File: config.mk
export PLATFORM = asap7
export DESIGN_NAME = corsel_rr_sched
export DESIGN_NICKNAME = d
export VERILOG_FILES = /design/src/rtl/corsel_rr_sched.sv
export SDC_FILE = /design/constraint.sdc
export NUM_CORES = 1
export LEC_CHECK = 0
export BUFFER_PORTS_ARGS = -buffer_cell BUFx4_ASAP7_75t_R
export CORE_MARGIN = 1
export CORE_UTILIZATION = 51
export CORNER = BC
export CTS_CLUSTER_SIZE = 30
export DETAILED_ROUTE_END_ITERATION = 8
export PLACE_DENSITY = 0.72
export REMOVE_ABC_BUFFERS = 1
export SYNTH_ARGS = -nofsm -noshare
export SYNTH_HDL_FRONTEND = slang
export SYNTH_SLANG_ARGS = --single-unit
File: constraint.sdc
# times in ps, capacitances in fF
create_clock -name clk -period 320 [get_ports clk]
set_clock_uncertainty 15 [all_clocks]
set_input_delay 32 -clock clk [delete_from_list [all_inputs] [get_ports clk]]
set_output_delay 32 -clock clk [all_outputs]
set_load 0.5 [all_outputs]
File: src/rtl/corsel_rr_sched.sv
`default_nettype none
// ============================================================================
//  Module   : corsel_rr_sched
//  Purpose  : Round-robin scheduler in front of a shared two-stage
//             correction-select unit. Grants at most one requester per cycle,
//             registers the winning operand/sign pair into the unit, carries
//             the requester ID alongside the unit's fixed 2-cycle latency and
//             collects results in a credit-protected show-ahead response FIFO.
//  Ports    : clk, reset_n (async, active-low)
//             req_valid/req_ready/req_data/req_sign : per-requester handshake
//             cs_A/cs_sign  -> shared unit (registered)
//             cs_A_out/cs_cor <- shared unit (2 cycles after cs_A)
//             rsp_valid/rsp_ready/rsp_id/rsp_data/rsp_cor : response FIFO head
//             idle : no request accepted and not yet popped
//  Revision : 1.0  initial release
// ============================================================================
module corsel_rr_sched #(
    parameter int NUM_REQ    = 4,
    parameter int DATA_WIDTH = 18,
    parameter int FIFO_DEPTH = 4
) (
    input  logic                          clk,
    input  logic                          reset_n,
    input  logic [NUM_REQ-1:0]            req_valid,
    output logic [NUM_REQ-1:0]            req_ready,
    input  logic [NUM_REQ*DATA_WIDTH-1:0] req_data,
    input  logic [NUM_REQ*2-1:0]          req_sign,
    output logic [DATA_WIDTH-1:0]         cs_A,
    output logic [1:0]                    cs_sign,
    input  logic [DATA_WIDTH-1:0]         cs_A_out,
    input  logic [DATA_WIDTH-1:0]         cs_cor,
    output logic                          rsp_valid,
    input  logic                          rsp_ready,
    output logic [$clog2(NUM_REQ)-1:0]    rsp_id,
    output logic [DATA_WIDTH-1:0]         rsp_data,
    output logic [DATA_WIDTH-1:0]         rsp_cor,
    output logic                          idle
);

    localparam int ID_W  = $clog2(NUM_REQ);
    localparam int PTR_W = $clog2(FIFO_DEPTH);
    localparam int CNT_W = $clog2(FIFO_DEPTH + 1);
    localparam int ENT_W = ID_W + 2 * DATA_WIDTH;

    // ------------------------------------------------------------------
    // State
    // ------------------------------------------------------------------
    logic [ID_W-1:0]   r_ptr;       // last granted requester
    logic [CNT_W-1:0]  r_occ;       // accepted but not yet popped
    logic              r_tag0_v;    // tag travelling with cs_A
    logic [ID_W-1:0]   r_tag0_id;
    logic              r_tag1_v;    // unit stage 1
    logic [ID_W-1:0]   r_tag1_id;
    logic              r_tag2_v;    // unit stage 2 (aligned with cs_A_out)
    logic [ID_W-1:0]   r_tag2_id;

    logic [ENT_W-1:0]  r_mem [FIFO_DEPTH];
    logic [PTR_W-1:0]  r_wr_ptr;
    logic [PTR_W-1:0]  r_rd_ptr;
    logic [CNT_W-1:0]  r_count;

    // ------------------------------------------------------------------
    // Combinational signals
    // ------------------------------------------------------------------
    logic              w_found;
    logic [ID_W-1:0]   w_gnt_id;
    int                w_idx;
    logic              w_pop;
    logic              w_credit;
    logic              w_xfer;
    logic [DATA_WIDTH-1:0] w_data;
    logic [1:0]        w_sign;
    logic              w_fifo_wr;
    logic              w_full;
    logic [ENT_W-1:0]  w_head;

    // Circular search starting one past the last winner.
    always_comb begin
        w_found  = 1'b0;
        w_gnt_id = '0;
        w_idx    = 0;
        for (int k = 1; k <= NUM_REQ; k++) begin
            w_idx = int'(r_ptr) + k;
            if (w_idx >= NUM_REQ) begin
                w_idx = w_idx - NUM_REQ;
            end
            if (!w_found && req_valid[ID_W'(w_idx)]) begin
                w_found  = 1'b1;
                w_gnt_id = ID_W'(w_idx);
            end
        end
    end

    assign rsp_valid = (r_count != '0);
    assign w_pop     = rsp_valid & rsp_ready;
    assign w_full    = (r_count == CNT_W'(FIFO_DEPTH));

    // A pop in the same cycle frees the slot the new request will need.
    assign w_credit  = (r_occ < CNT_W'(FIFO_DEPTH)) | w_pop;
    // reset_n gating keeps req_ready low for the whole reset interval.
    assign w_xfer    = w_found & w_credit & reset_n;

    always_comb begin
        req_ready = '0;
        if (w_xfer) begin
            req_ready[w_gnt_id] = 1'b1;
        end
    end

    always_comb begin
        w_data = '0;
        w_sign = '0;
        for (int i = 0; i < NUM_REQ; i++) begin
            if (w_gnt_id == ID_W'(i)) begin
                w_data = req_data[i*DATA_WIDTH +: DATA_WIDTH];
                w_sign = req_sign[i*2 +: 2];
            end
        end
    end

    // ------------------------------------------------------------------
    // Arbiter pointer, credit counter, issue register and tag pipe
    // ------------------------------------------------------------------
    always_ff @(posedge clk or negedge reset_n) begin
        if (!reset_n) begin
            r_ptr     <= ID_W'(NUM_REQ - 1);
            r_occ     <= '0;
            cs_A      <= '0;
            cs_sign   <= '0;
            r_tag0_v  <= 1'b0;
            r_tag0_id <= '0;
            r_tag1_v  <= 1'b0;
            r_tag1_id <= '0;
            r_tag2_v  <= 1'b0;
            r_tag2_id <= '0;
        end else begin
            case ({w_xfer, w_pop})
                2'b10:   r_occ <= r_occ + CNT_W'(1);
                2'b01:   r_occ <= r_occ - CNT_W'(1);
                default: r_occ <= r_occ;
            endcase

            // Bubbles drive zero so the unit returns cor = 0 for them.
            if (w_xfer) begin
                r_ptr     <= w_gnt_id;
                cs_A      <= w_data;
                cs_sign   <= w_sign;
                r_tag0_v  <= 1'b1;
                r_tag0_id <= w_gnt_id;
            end else begin
                cs_A      <= '0;
                cs_sign   <= '0;
                r_tag0_v  <= 1'b0;
                r_tag0_id <= '0;
            end

            r_tag1_v  <= r_tag0_v;
            r_tag1_id <= r_tag0_id;
            r_tag2_v  <= r_tag1_v;
            r_tag2_id <= r_tag1_id;
        end
    end

    // ------------------------------------------------------------------
    // Response FIFO (show-ahead)
    // ------------------------------------------------------------------
    assign w_fifo_wr = r_tag2_v;

    always_ff @(posedge clk or negedge reset_n) begin
        if (!reset_n) begin
            r_wr_ptr <= '0;
            r_rd_ptr <= '0;
            r_count  <= '0;
        end else begin
            if (w_fifo_wr) begin
                r_wr_ptr <= r_wr_ptr + PTR_W'(1);
            end
            if (w_pop) begin
                r_rd_ptr <= r_rd_ptr + PTR_W'(1);
            end
            case ({w_fifo_wr, w_pop})
                2'b10:   r_count <= r_count + CNT_W'(1);
                2'b01:   r_count <= r_count - CNT_W'(1);
                default: r_count <= r_count;
            endcase
        end
    end

    // Storage needs no reset: the head is masked whenever the FIFO is empty.
    always_ff @(posedge clk) begin
        if (w_fifo_wr) begin
            r_mem[r_wr_ptr] <= {r_tag2_id, cs_A_out, cs_cor};
        end
    end

    a_no_overflow : assert property (@(posedge clk) disable iff (!reset_n)
        w_fifo_wr |-> (!w_full || w_pop));

    assign w_head   = r_mem[r_rd_ptr];
    assign rsp_id   = rsp_valid ? w_head[ENT_W-1 -: ID_W]             : '0;
    assign rsp_data = rsp_valid ? w_head[2*DATA_WIDTH-1 -: DATA_WIDTH] : '0;
    assign rsp_cor  = rsp_valid ? w_head[DATA_WIDTH-1:0]               : '0;

    assign idle = (r_occ == '0);

endmodule
`default_nettype wire

== After elaboration in Yosys (flattened, before gate mapping) ==
Memories as Yosys holds them, arrays and structs flattened.
Cells that the tools add are included.

* Word-level logic and storage cells: 108
* Memory bits (writable): 152
* Memories: 1
* Bits in registers: 41
* Input port bits: 123
* Output and inout port bits: 64

{| class="wikitable"
|+ Memories
! name !! depth !! bits a word !! read ports !! clocked after Yosys merged registers in !! wr ports !! RTL line !! RTL
|-
| r_mem || 4 || 38 || 1 || 0 || 1 || 57 || <nowiki>logic [ENT_W-1:0] r_mem [FIFO_DEPTH];</nowiki>
|}

* Order comparisons: 11
* Reduce and logical (&&, ||, !) cells: 12
* Equal/unequal tests: 7
* $add $sub $neg: 14
* Multiplexer cells: 46
* Bitwise gates (word level): 4

{| class="wikitable"
|+ Operators by type and width
! kind !! count
|-
| 18-bit 2-to-1 mux || 7
|-
| 2-bit 2-to-1 mux || 15
|-
| 2-bit by 4-bit less-than comparator with 1-bit output (second input constant) || 4
|-
| 1-bit 2-to-1 mux || 16
|-
| 3-bit case mux with 2 select lines || 2
|-
| 3-bit greater-or-equal comparator (second input constant) || 3
|-
| 1-bit binary-select mux with 2-bit select || 4
|-
| 2-bit == test (second input constant) || 4
|-
| 2-bit by 1-bit subtractor with 2-bit output (second input constant) || 4
|-
| 2-bit by 2-bit adder with 3-bit output (second input constant) || 2
|-
| 3-bit by 1-bit adder with 3-bit output (second input constant) || 2
|-
| 2-bit by 1-bit == test with 1-bit output (second input constant) || 3
|-
| 3-bit by 1-bit subtractor with 3-bit output (second input constant) || 2
|-
| 2-bit by 1-bit adder with 2-bit output (second input constant) || 2
|-
| 2-bit by 3-bit adder with 4-bit output (second input constant) || 1
|-
| 4-bit by 3-bit greater-or-equal comparator with 1-bit output (second input constant) || 1
|-
| 1-bit logical AND || 4
|-
| 4-bit 2-to-1 mux || 1
|-
| 2-bit nonzero test || 2
|-
| 2-bit by 1-bit adder with 3-bit output (second input constant) || 1
|-
| 1-bit AND || 3
|-
| 1-bit logical NOT || 3
|-
| 3-bit logical NOT || 1
|-
| 2-bit by 3-bit less-than comparator with 1-bit output (second input constant) || 1
|-
| other kinds (6) || 6
|}

== Logic depth before layout (Yosys ltp) ==
Gate-level depths: netlist of run 1.

* Depth after elaboration: 22
* Gate-level depth with buffers: 8
* Mapped depth without buffers: 7

== Least setup slack after synthesis of run 1 ==
Ideal clock, no wire load.

* Path type: register to output
* Start point: register r_count[0]
* End point: output port req_ready[0]
* Data required time: 273.0 ps
* Cell stages (with the launch flop): 8
* Data arrival time: 184.2 ps
* Buffers on the path: 1
* Path slack: 88.8 ps
* Cell sequence: DFFASRHQNx1 AND3x4 INVx3 AND2x4 OAI21x1 NOR2x1 BUFx2 AND2x2

* Longest elaborated chain between the ends: 6

{| class="wikitable"
|+ Ends and longest elaborated chain
! element !! RTL line !! RTL
|-
| start: declaration || 60 || <nowiki>logic [CNT_W-1:0] r_count;</nowiki>
|-
| start signal: assignment || 182 || <nowiki>2'b10: r_count <= r_count + CNT_W'(1);</nowiki>
|-
| start signal: assignment || 183 || <nowiki>2'b01: r_count <= r_count - CNT_W'(1);</nowiki>
|-
| start signal: assignment || 184 || <nowiki>default: r_count <= r_count;</nowiki>
|-
| 3-bit nonzero test || 94 || <nowiki>assign rsp_valid = (r_count != '0);</nowiki>
|-
| 1-bit AND || 95 || <nowiki>assign w_pop = rsp_valid & rsp_ready;</nowiki>
|-
| 1-bit bitwise OR || 99 || <nowiki>assign w_credit = (r_occ < CNT_W'(FIFO_DEPTH)) | w_pop;</nowiki>
|-
| 1-bit AND (2 in series) || 101 || <nowiki>assign w_xfer = w_found & w_credit & reset_n;</nowiki>
|-
| 4-bit 2-to-1 mux || 105 || <nowiki>if (w_xfer) begin</nowiki>
|-
| end: declaration || 25 || <nowiki>output logic [NUM_REQ-1:0] req_ready,</nowiki>
|}

No other way between the ends.

== Worst setup path in the final report of run 1 ==
* Start point: register r_count[2]
* End point: output port req_ready[2]

* Longest elaborated chain between the ends: 6

{| class="wikitable"
|+ Ends and longest elaborated chain
! element !! RTL line !! RTL
|-
| 3-bit nonzero test || 94 ||
|-
| 1-bit AND || 95 ||
|-
| 1-bit bitwise OR || 99 ||
|-
| 1-bit AND (2 in series) || 101 ||
|-
| net w_xfer || 70 || <nowiki>logic w_xfer;</nowiki>
|-
| 4-bit 2-to-1 mux || 105 ||
|}

The timed path passes the listed nets, and every way through them passes these cells.

==> impl_metrics.tcl, run 1 <==
set metrics [dict create \
    status "finished, final reports clean" \
    synth-seq-cells 193 \
    drt_drc_violations_left 0 \
    synth_ff_type "DFFHQNx1" \
    grt_util_all_layers_pct 10.5 \
    post-route-cell-area_sq_um 199 \
    crit_path_end_kind "primary output" \
    worstReg2RegStart "r_ptr[1]$_DFFE_PN1P_" \
    power_leakage_nw 122 \
    clk_root_buffer_cell "BUFx4" \
    dp.final_hpwl_um 2150 \
    horizontal_die_dimension_um 19.6 \
    post_route_cells_drive_above_1_share_pct 50.5 \
    finalHoldWorstSlack_ps 2.66 \
    most_common_cell_after_layout_fill_and_taps_aside "BUFx4" \
    drv_slew 0 \
    peakVddDrop_mv 7.74 \
    hold_path.class "in -> async" \
    rows 64 \
    via_count 11800 \
    clkSlewWorstSetupHoldPaths_ps 15 \
    reg2reg_depth 7 \
    synth_area_sq_um 158 \
    floorplan.die_area_sq_um 385 \
    setup-tns-final_ps 0 \
    ant_diodes 0 \
    required_ps 273 \
    gp_congestion 0.552 \
    post_route_clock_period_utilization_pct 96.7 \
    power.share.combinational_pct 53.2 \
    dp_slack_ps 62.8 \
    power.internal_mw 3.83 \
    timing_hold_violations_final 0 \
    cts_inserted_buffers 17 \
    synth.avg_cell_area_sq_um 0.128 \
    final.min_clock_period_ps 309 \
    h-tree-depth 4 \
    post_dp_cell_area_sq_um 178 \
    fin_nets 1732 \
    drtAntennaViolNets 0 \
    path_class "reg -> out" \
    cp-start-kind "flop" \
    ys_types 33 \
    yosys_warnings 1 \
    grt_max_degree 43 \
    finalSetupViolations 0 \
    placement.io_buffers 186 \
    synthArstFlopShare_pct 21.2 \
    seq_power_share_pct 33.2 \
    die_height_um 19.6 \
    clkPwrFrac_pct 13.7 \
    tritoncts "built" \
    pd_cells_mw_per_mm2 28400 \
    yosysTopAreaCell "DFFHQNx1" \
    worst_pin_slew_ps 107 \
    p_switching_mw 1.81 \
    critPathArrivalTime_ps 262 \
    rsz_0062_raised_after_global_routing "no" \
    max_freq_mhz 3230 \
    vias_per_cell 6.77 \
    placeableCoreArea_sq_um 303 \
    power.share.switching_pct 32.1 \
    dr.pass1.iters 4 \
    layout-area-overhead-vs-synth_pct 25.6 \
    vias_in_the_first_global_route 10900 \
    critPathLaunch "r_count[2]$_DFFE_PN0P_" \
    cap_viol_max_count 0 \
    synthesized_instance_count 1236 \
    final_cell_mix "187 x BUFx4, 186 x BUFx2, 162 x AND2x2, 152 x DFFHQNx1, 146 x AO21x1" \
    global_route_wire_length_before_repair_um 5320 \
    netlist_top_cells_area "DFFHQNx1 28%, DFFASRHQNx1 9.8%, AND2x2 9.0%" \
    setup_ws_post_layout_ps 10.7 \
    synth_seq_area_share_pct 37.8 \
    insertion_delay_ps 64 \
    routed_wl_um 3330 \
    routed_wire_length_per_instance_um 1.90 \
    clkSinkCount 193 \
    effective_utilization_at_floorplan_pct 52.2 \
    max_slew_headroom_at_the_worst_pin_pct 66.5 \
    grt_overflow_total 0 \
    iter_0_drt_violations 368 \
    clock_path_buffers 2 \
    io_pins 187 \
    synth.top_cell.area_share_pct 28.0 \
    worst-path-max-fanout 12 \
]
[cells in the mapped netlist, types with 2 or more instances]
cell type	n
AO221x1	41
BUFx3	10
DFFASRHQNx1	41
AO21x1	146
AND2x2	162
BUFx2	92
DFFHQNx1	152
OR2x2	2
AND3x1	50
AO22x1	6
AO22x2	16
AND2x4	2
OA211x2	78
AO31x2	40
INVx1	121
OR4x1	2
NOR2x1	110
OR3x1	5
NAND2x1	90
XNOR2x2	7
OA21x2	50
OAI21x1	2
[per-stage QoR]
| step | instances | total power, mW | util, % |
|---|---|---|---|
| 2_1_floorplan | 1172 | 4.06 | - |
| 3_3_place_gp | 1520 | 4.68 | 58.8 |
| 3_5_place_dp | 1520 | 4.70 | 58.8 |
| 4_1_cts | 1734 | 5.61 | 65.0 |
| 5_1_grt | 1750 | 5.83 | 65.5 |
| 6_report | 1750 | 5.64 | 65.5 |
[worst paths after layout]
check,end,slack (ps)
setup / recovery,req_ready[2],11
hold / removal,r_occ[0]$_DFFE_PN0P_,3
setup reg to reg,cs_A[9]$_DFF_PN0_,60
hold reg to reg,r_tag2_id[0]$_DFF_PN0_,14
max in group asynchronous,r_ptr[1]$_DFFE_PN1P_,241
min in group clk,r_rd_ptr[0]$_DFFE_PN0P_,4
[power groups by stage]
stage	Clock [mW]	Combinational [mW]	Sequential [mW]
after CTS	0.779	2.95	1.89
after floorplan	0	2.06	2.00
after global routing	0.803	3.14	1.89
after detailed placement	0	2.78	1.92
after global placement	0	2.76	1.91
final	0.770	3.00	1.87
[cell type report]
class	count	area, sq um
Tie cell	41	1.79
Fill cell	1568	105
Sequential cell	193	59.9
Timing Repair Buffer	417	37.1
Tap cell	128	3.73
Inverter	123	5.45
Clock buffer	26	4.97
Multi-Input combinational cell	816	85.3
Clock inverter	6	0.467
[critical path, stage by stage, from the launching register on]
cell	delay (ps)
DFFASRHQNx1	53
AND3x4	30
INVx3	6
AND2x4	16
OAI21x1	20
INVx4	13
AND2x6	22
AND2x2	17
BUFx4	16
[flip-flops by register name, summed over array words and instances (netlist names), 2 cells and up]
name       cells
r_ptr          2
r_tag2_id      2
r_mem        152
r_count        3
cs_A          18
cs_sign        2
r_rd_ptr       2
r_tag1_id      2
r_wr_ptr       2
r_tag0_id      2
r_occ          3
[per-layer routing]
layer | routed length [um] | global-route usage (%)
M7 | 0 | 0
M6 | 0 | 0
M5 | 87 | 2.34
M4 | 401 | 4.27
M3 | 1570 | 20.9
M2 | 1260 | 23.8
[logic make-up after synthesis]
| group | count (synthesis) | share of synthesized area [%] |
|---|---|---|
| XOR/XNOR | 8 | 0.811 |
| other | 1 | 0.0276 |
| flip-flops | 193 | 37.8 |
| AO/OA/AOI/OAI | 381 | 29.0 |
| buffers and inverters | 227 | 8.50 |
| AND/OR/NAND/NOR | 426 | 23.8 |
[timing repair]
action / CTS / global route
hold buffers: 181 / 5
setup buffers: 1 / 10
gates resized for setup: 1 / 1
endpoints found under the setup margin: 3 / 32
endpoints found under the hold margin: 210 / 10
pin swaps: 0 / 2
cloned: 0 / 1
No activity file was read; power rests on OpenSTA's default activity.
==> inputs of run 2 (changes only) <==
--- a/config.mk
+++ b/config.mk
@@ -12,7 +12,7 @@
 export CTS_CLUSTER_SIZE = 30
 export DETAILED_ROUTE_END_ITERATION = 8
 export PLACE_DENSITY = 0.72
-export REMOVE_ABC_BUFFERS = 1
+export SKIP_LAST_GASP = 1
 export SYNTH_ARGS = -nofsm -noshare
 export SYNTH_HDL_FRONTEND = slang
 export SYNTH_SLANG_ARGS = --single-unit
==> constraint.sdc (replaced) <==
# times in ps, capacitances in fF
create_clock -name clk -period 380 [get_ports clk]
set_clock_uncertainty 15 [all_clocks]
set_input_delay 38 -clock clk [delete_from_list [all_inputs] [get_ports clk]]
set_output_delay 38 -clock clk [all_outputs]
set_load 0.5 [all_outputs]
==> impl_metrics.tcl, run 2 (synthesis results as in run 1) <==
set metrics [dict create \
    drtAntennaViolNets 0 \
    cts_inserted_buffers 17 \
    layout-area-overhead-vs-synth_pct 21.6 \
    status "finished, final reports clean" \
    clkSlewWorstSetupHoldPaths_ps 15 \
    layout_top_registers "r_mem: 152 flops, cs_A: 18 flops" \
    horizontal_die_dimension_um 19.6 \
    crit_path_end_kind "primary output" \
    clk_root_buffer_cell "BUFx4" \
    most_common_cell_after_layout_fill_and_taps_aside "BUFx4" \
    grt_util_all_layers_pct 9.97 \
    clock_path_buffers 2 \
    regArea_sq_um 59.9 \
    cap_viol_max_count 0 \
    reg2reg_depth 6 \
    effective_utilization_at_floorplan_pct 52.2 \
    tritoncts "built" \
    required_ps 327 \
    h-tree-depth 4 \
    timing_hold_violations_final 0 \
    n_fill_cell 1645 \
    final.min_clock_period_ps 359 \
    postCtsHoldBufs 88 \
    final_cell_mix "187 x BUFx4, 162 x AND2x2, 152 x DFFHQNx1, 146 x AO21x1, 121 x INVx1" \
    post_route_clock_period_utilization_pct 94.6 \
    largest_register_ff_count 152 \
    placeableCoreArea_sq_um 303 \
    die_height_um 19.6 \
    worst_pin_slew_ps 150 \
    pd_cells_mw_per_mm2 24600 \
    worst-path-max-fanout 22 \
    path_class "reg -> out" \
    global_route_wire_length_before_repair_um 5030 \
    dr.pass1.iters 4 \
    worstHoldPathCells 4 \
    post-cts-setup-buffer-count 0 \
    drv_slew 0 \
    dp.final_hpwl_um 2030 \
    max_freq_mhz 2780 \
    multiInputGateArea_sq_um 85.0 \
    peakVddDrop_mv 8.44 \
    gp_congestion 0.531 \
    setup-tns-final_ps 0 \
    cp-start-kind "flop" \
    critPathArrivalTime_ps 306 \
    cts_resized 0 \
    finalHoldWorstSlack_ps 2.66 \
    power_leakage_nw 117 \
    iter_0_drt_violations 357 \
    hold_path.class "in -> reg" \
    clkSinkCount 193 \
    routed_wire_length_per_instance_um 1.92 \
    drt_drc_violations_left 0 \
    grt_overflow_total 0 \
    insertion_delay_ps 64 \
    rows 64 \
    postLayoutCoreUtil_pct 63.4 \
    largest-register "r_mem" \
    ant_diodes 0 \
    vias_per_cell 6.88 \
    floorplan.die_area_sq_um 385 \
    max_slew_headroom_at_the_worst_pin_pct 53.0 \
    finalSetupViolations 0 \
    vias_in_the_first_global_route 10400 \
    post-layout-total-power_mw 4.73 \
    grt_max_degree 97 \
    io_pins 187 \
    placement.io_buffers 186 \
    routed_wl_um 3170 \
    via_count 11300 \
    post_route_cells_drive_above_1_share_pct 47.1 \
    rsz_0062_raised_after_global_routing "no" \
    fin_nets 1630 \
]
[run 2: cell types whose count changed in the layout (fill, tap and decap cells not counted), moves of 2 or more]
cell | previous run | this run
BUFx24 | 1 | 6
INVx3 | 6 | 3
BUFx4f | 5 | 1
INVx6 | 0 | 2
BUFx6f | 11 | 6
CKINVDCx5p33 | 0 | 2
BUFx2 | 186 | 107
BUFx3 | 34 | 17
BUFx12 | 2 | 0
[run 2: cell type report]
class	count	share of cell area, %
clock buffers	24	3.18
clock inverters	8	0.629
inverters	123	2.84
multi-input cells	815	44.2
flip-flops and latches	193	31.1
well taps	128	1.94
tie cells	41	0.932
repair buffers	316	15.2
[run 2: worst max-delay path, cell delays in order (launching register included)]
cell         delay [ps]
DFFASRHQNx1          56
AND3x4               27
INVx3                 6
AND2x4               15
OAI21x1              23
NOR2x1               59
AND2x2               34
BUFx4                18
[run 2: worst paths after layout]
check | from | slack (ps) | to
worst max register to register | r_ptr[1]$_DFFE_PN1P_ | 109 | cs_A[5]$_DFF_PN0_
worst max-delay path | r_count[0]$_DFFE_PN0P_ | 21 | req_ready[0]
max in group asynchronous | reset_n | 284 | r_ptr[0]$_DFFE_PN1P_
worst min register to register | r_tag0_v$_DFF_PN0_ | 14 | r_tag1_v$_DFF_PN0_
min in group asynchronous | reset_n | 9 | cs_A[12]$_DFF_PN0_
worst min-delay path | req_data[11] | 3 | cs_A[11]$_DFF_PN0_
[run 2: stage by stage]
step	std cells	setup WS, ps	instance area, sq um
3_5_place_dp	1509	89.2	177
5_1_grt	1648	8.60	192
4_1_cts	1629	18.9	191
6_report	1648	20.7	192
2_1_floorplan	1276	143	160
3_3_place_gp	1509	92.1	177
[run 2: power breakdown]
| part | switching (mW) | internal, mW |
|---|---|---|
| logic | 0.961 | 1.40 |
| registers | 0.231 | 1.35 |
| clock network | 0.311 | 0.480 |
[run 2: routing by layer]
| layer | track usage [%] | routed length, um | vias up | part of all wire, % |
|---|---|---|---|---|
| M1 | - | - | 4660 | - |
| M4 | 3.62 | 309 | 82 | 9.8 |
| M5 | 2.46 | 80 | 0 | 2.5 |
| M7 | 0 | 0 | - | 0 |
| M6 | 0 | 0 | 0 | 0 |
| M2 | 22.2 | 1220 | 6044 | 38 |
| M3 | 20.3 | 1560 | 554 | 49 |
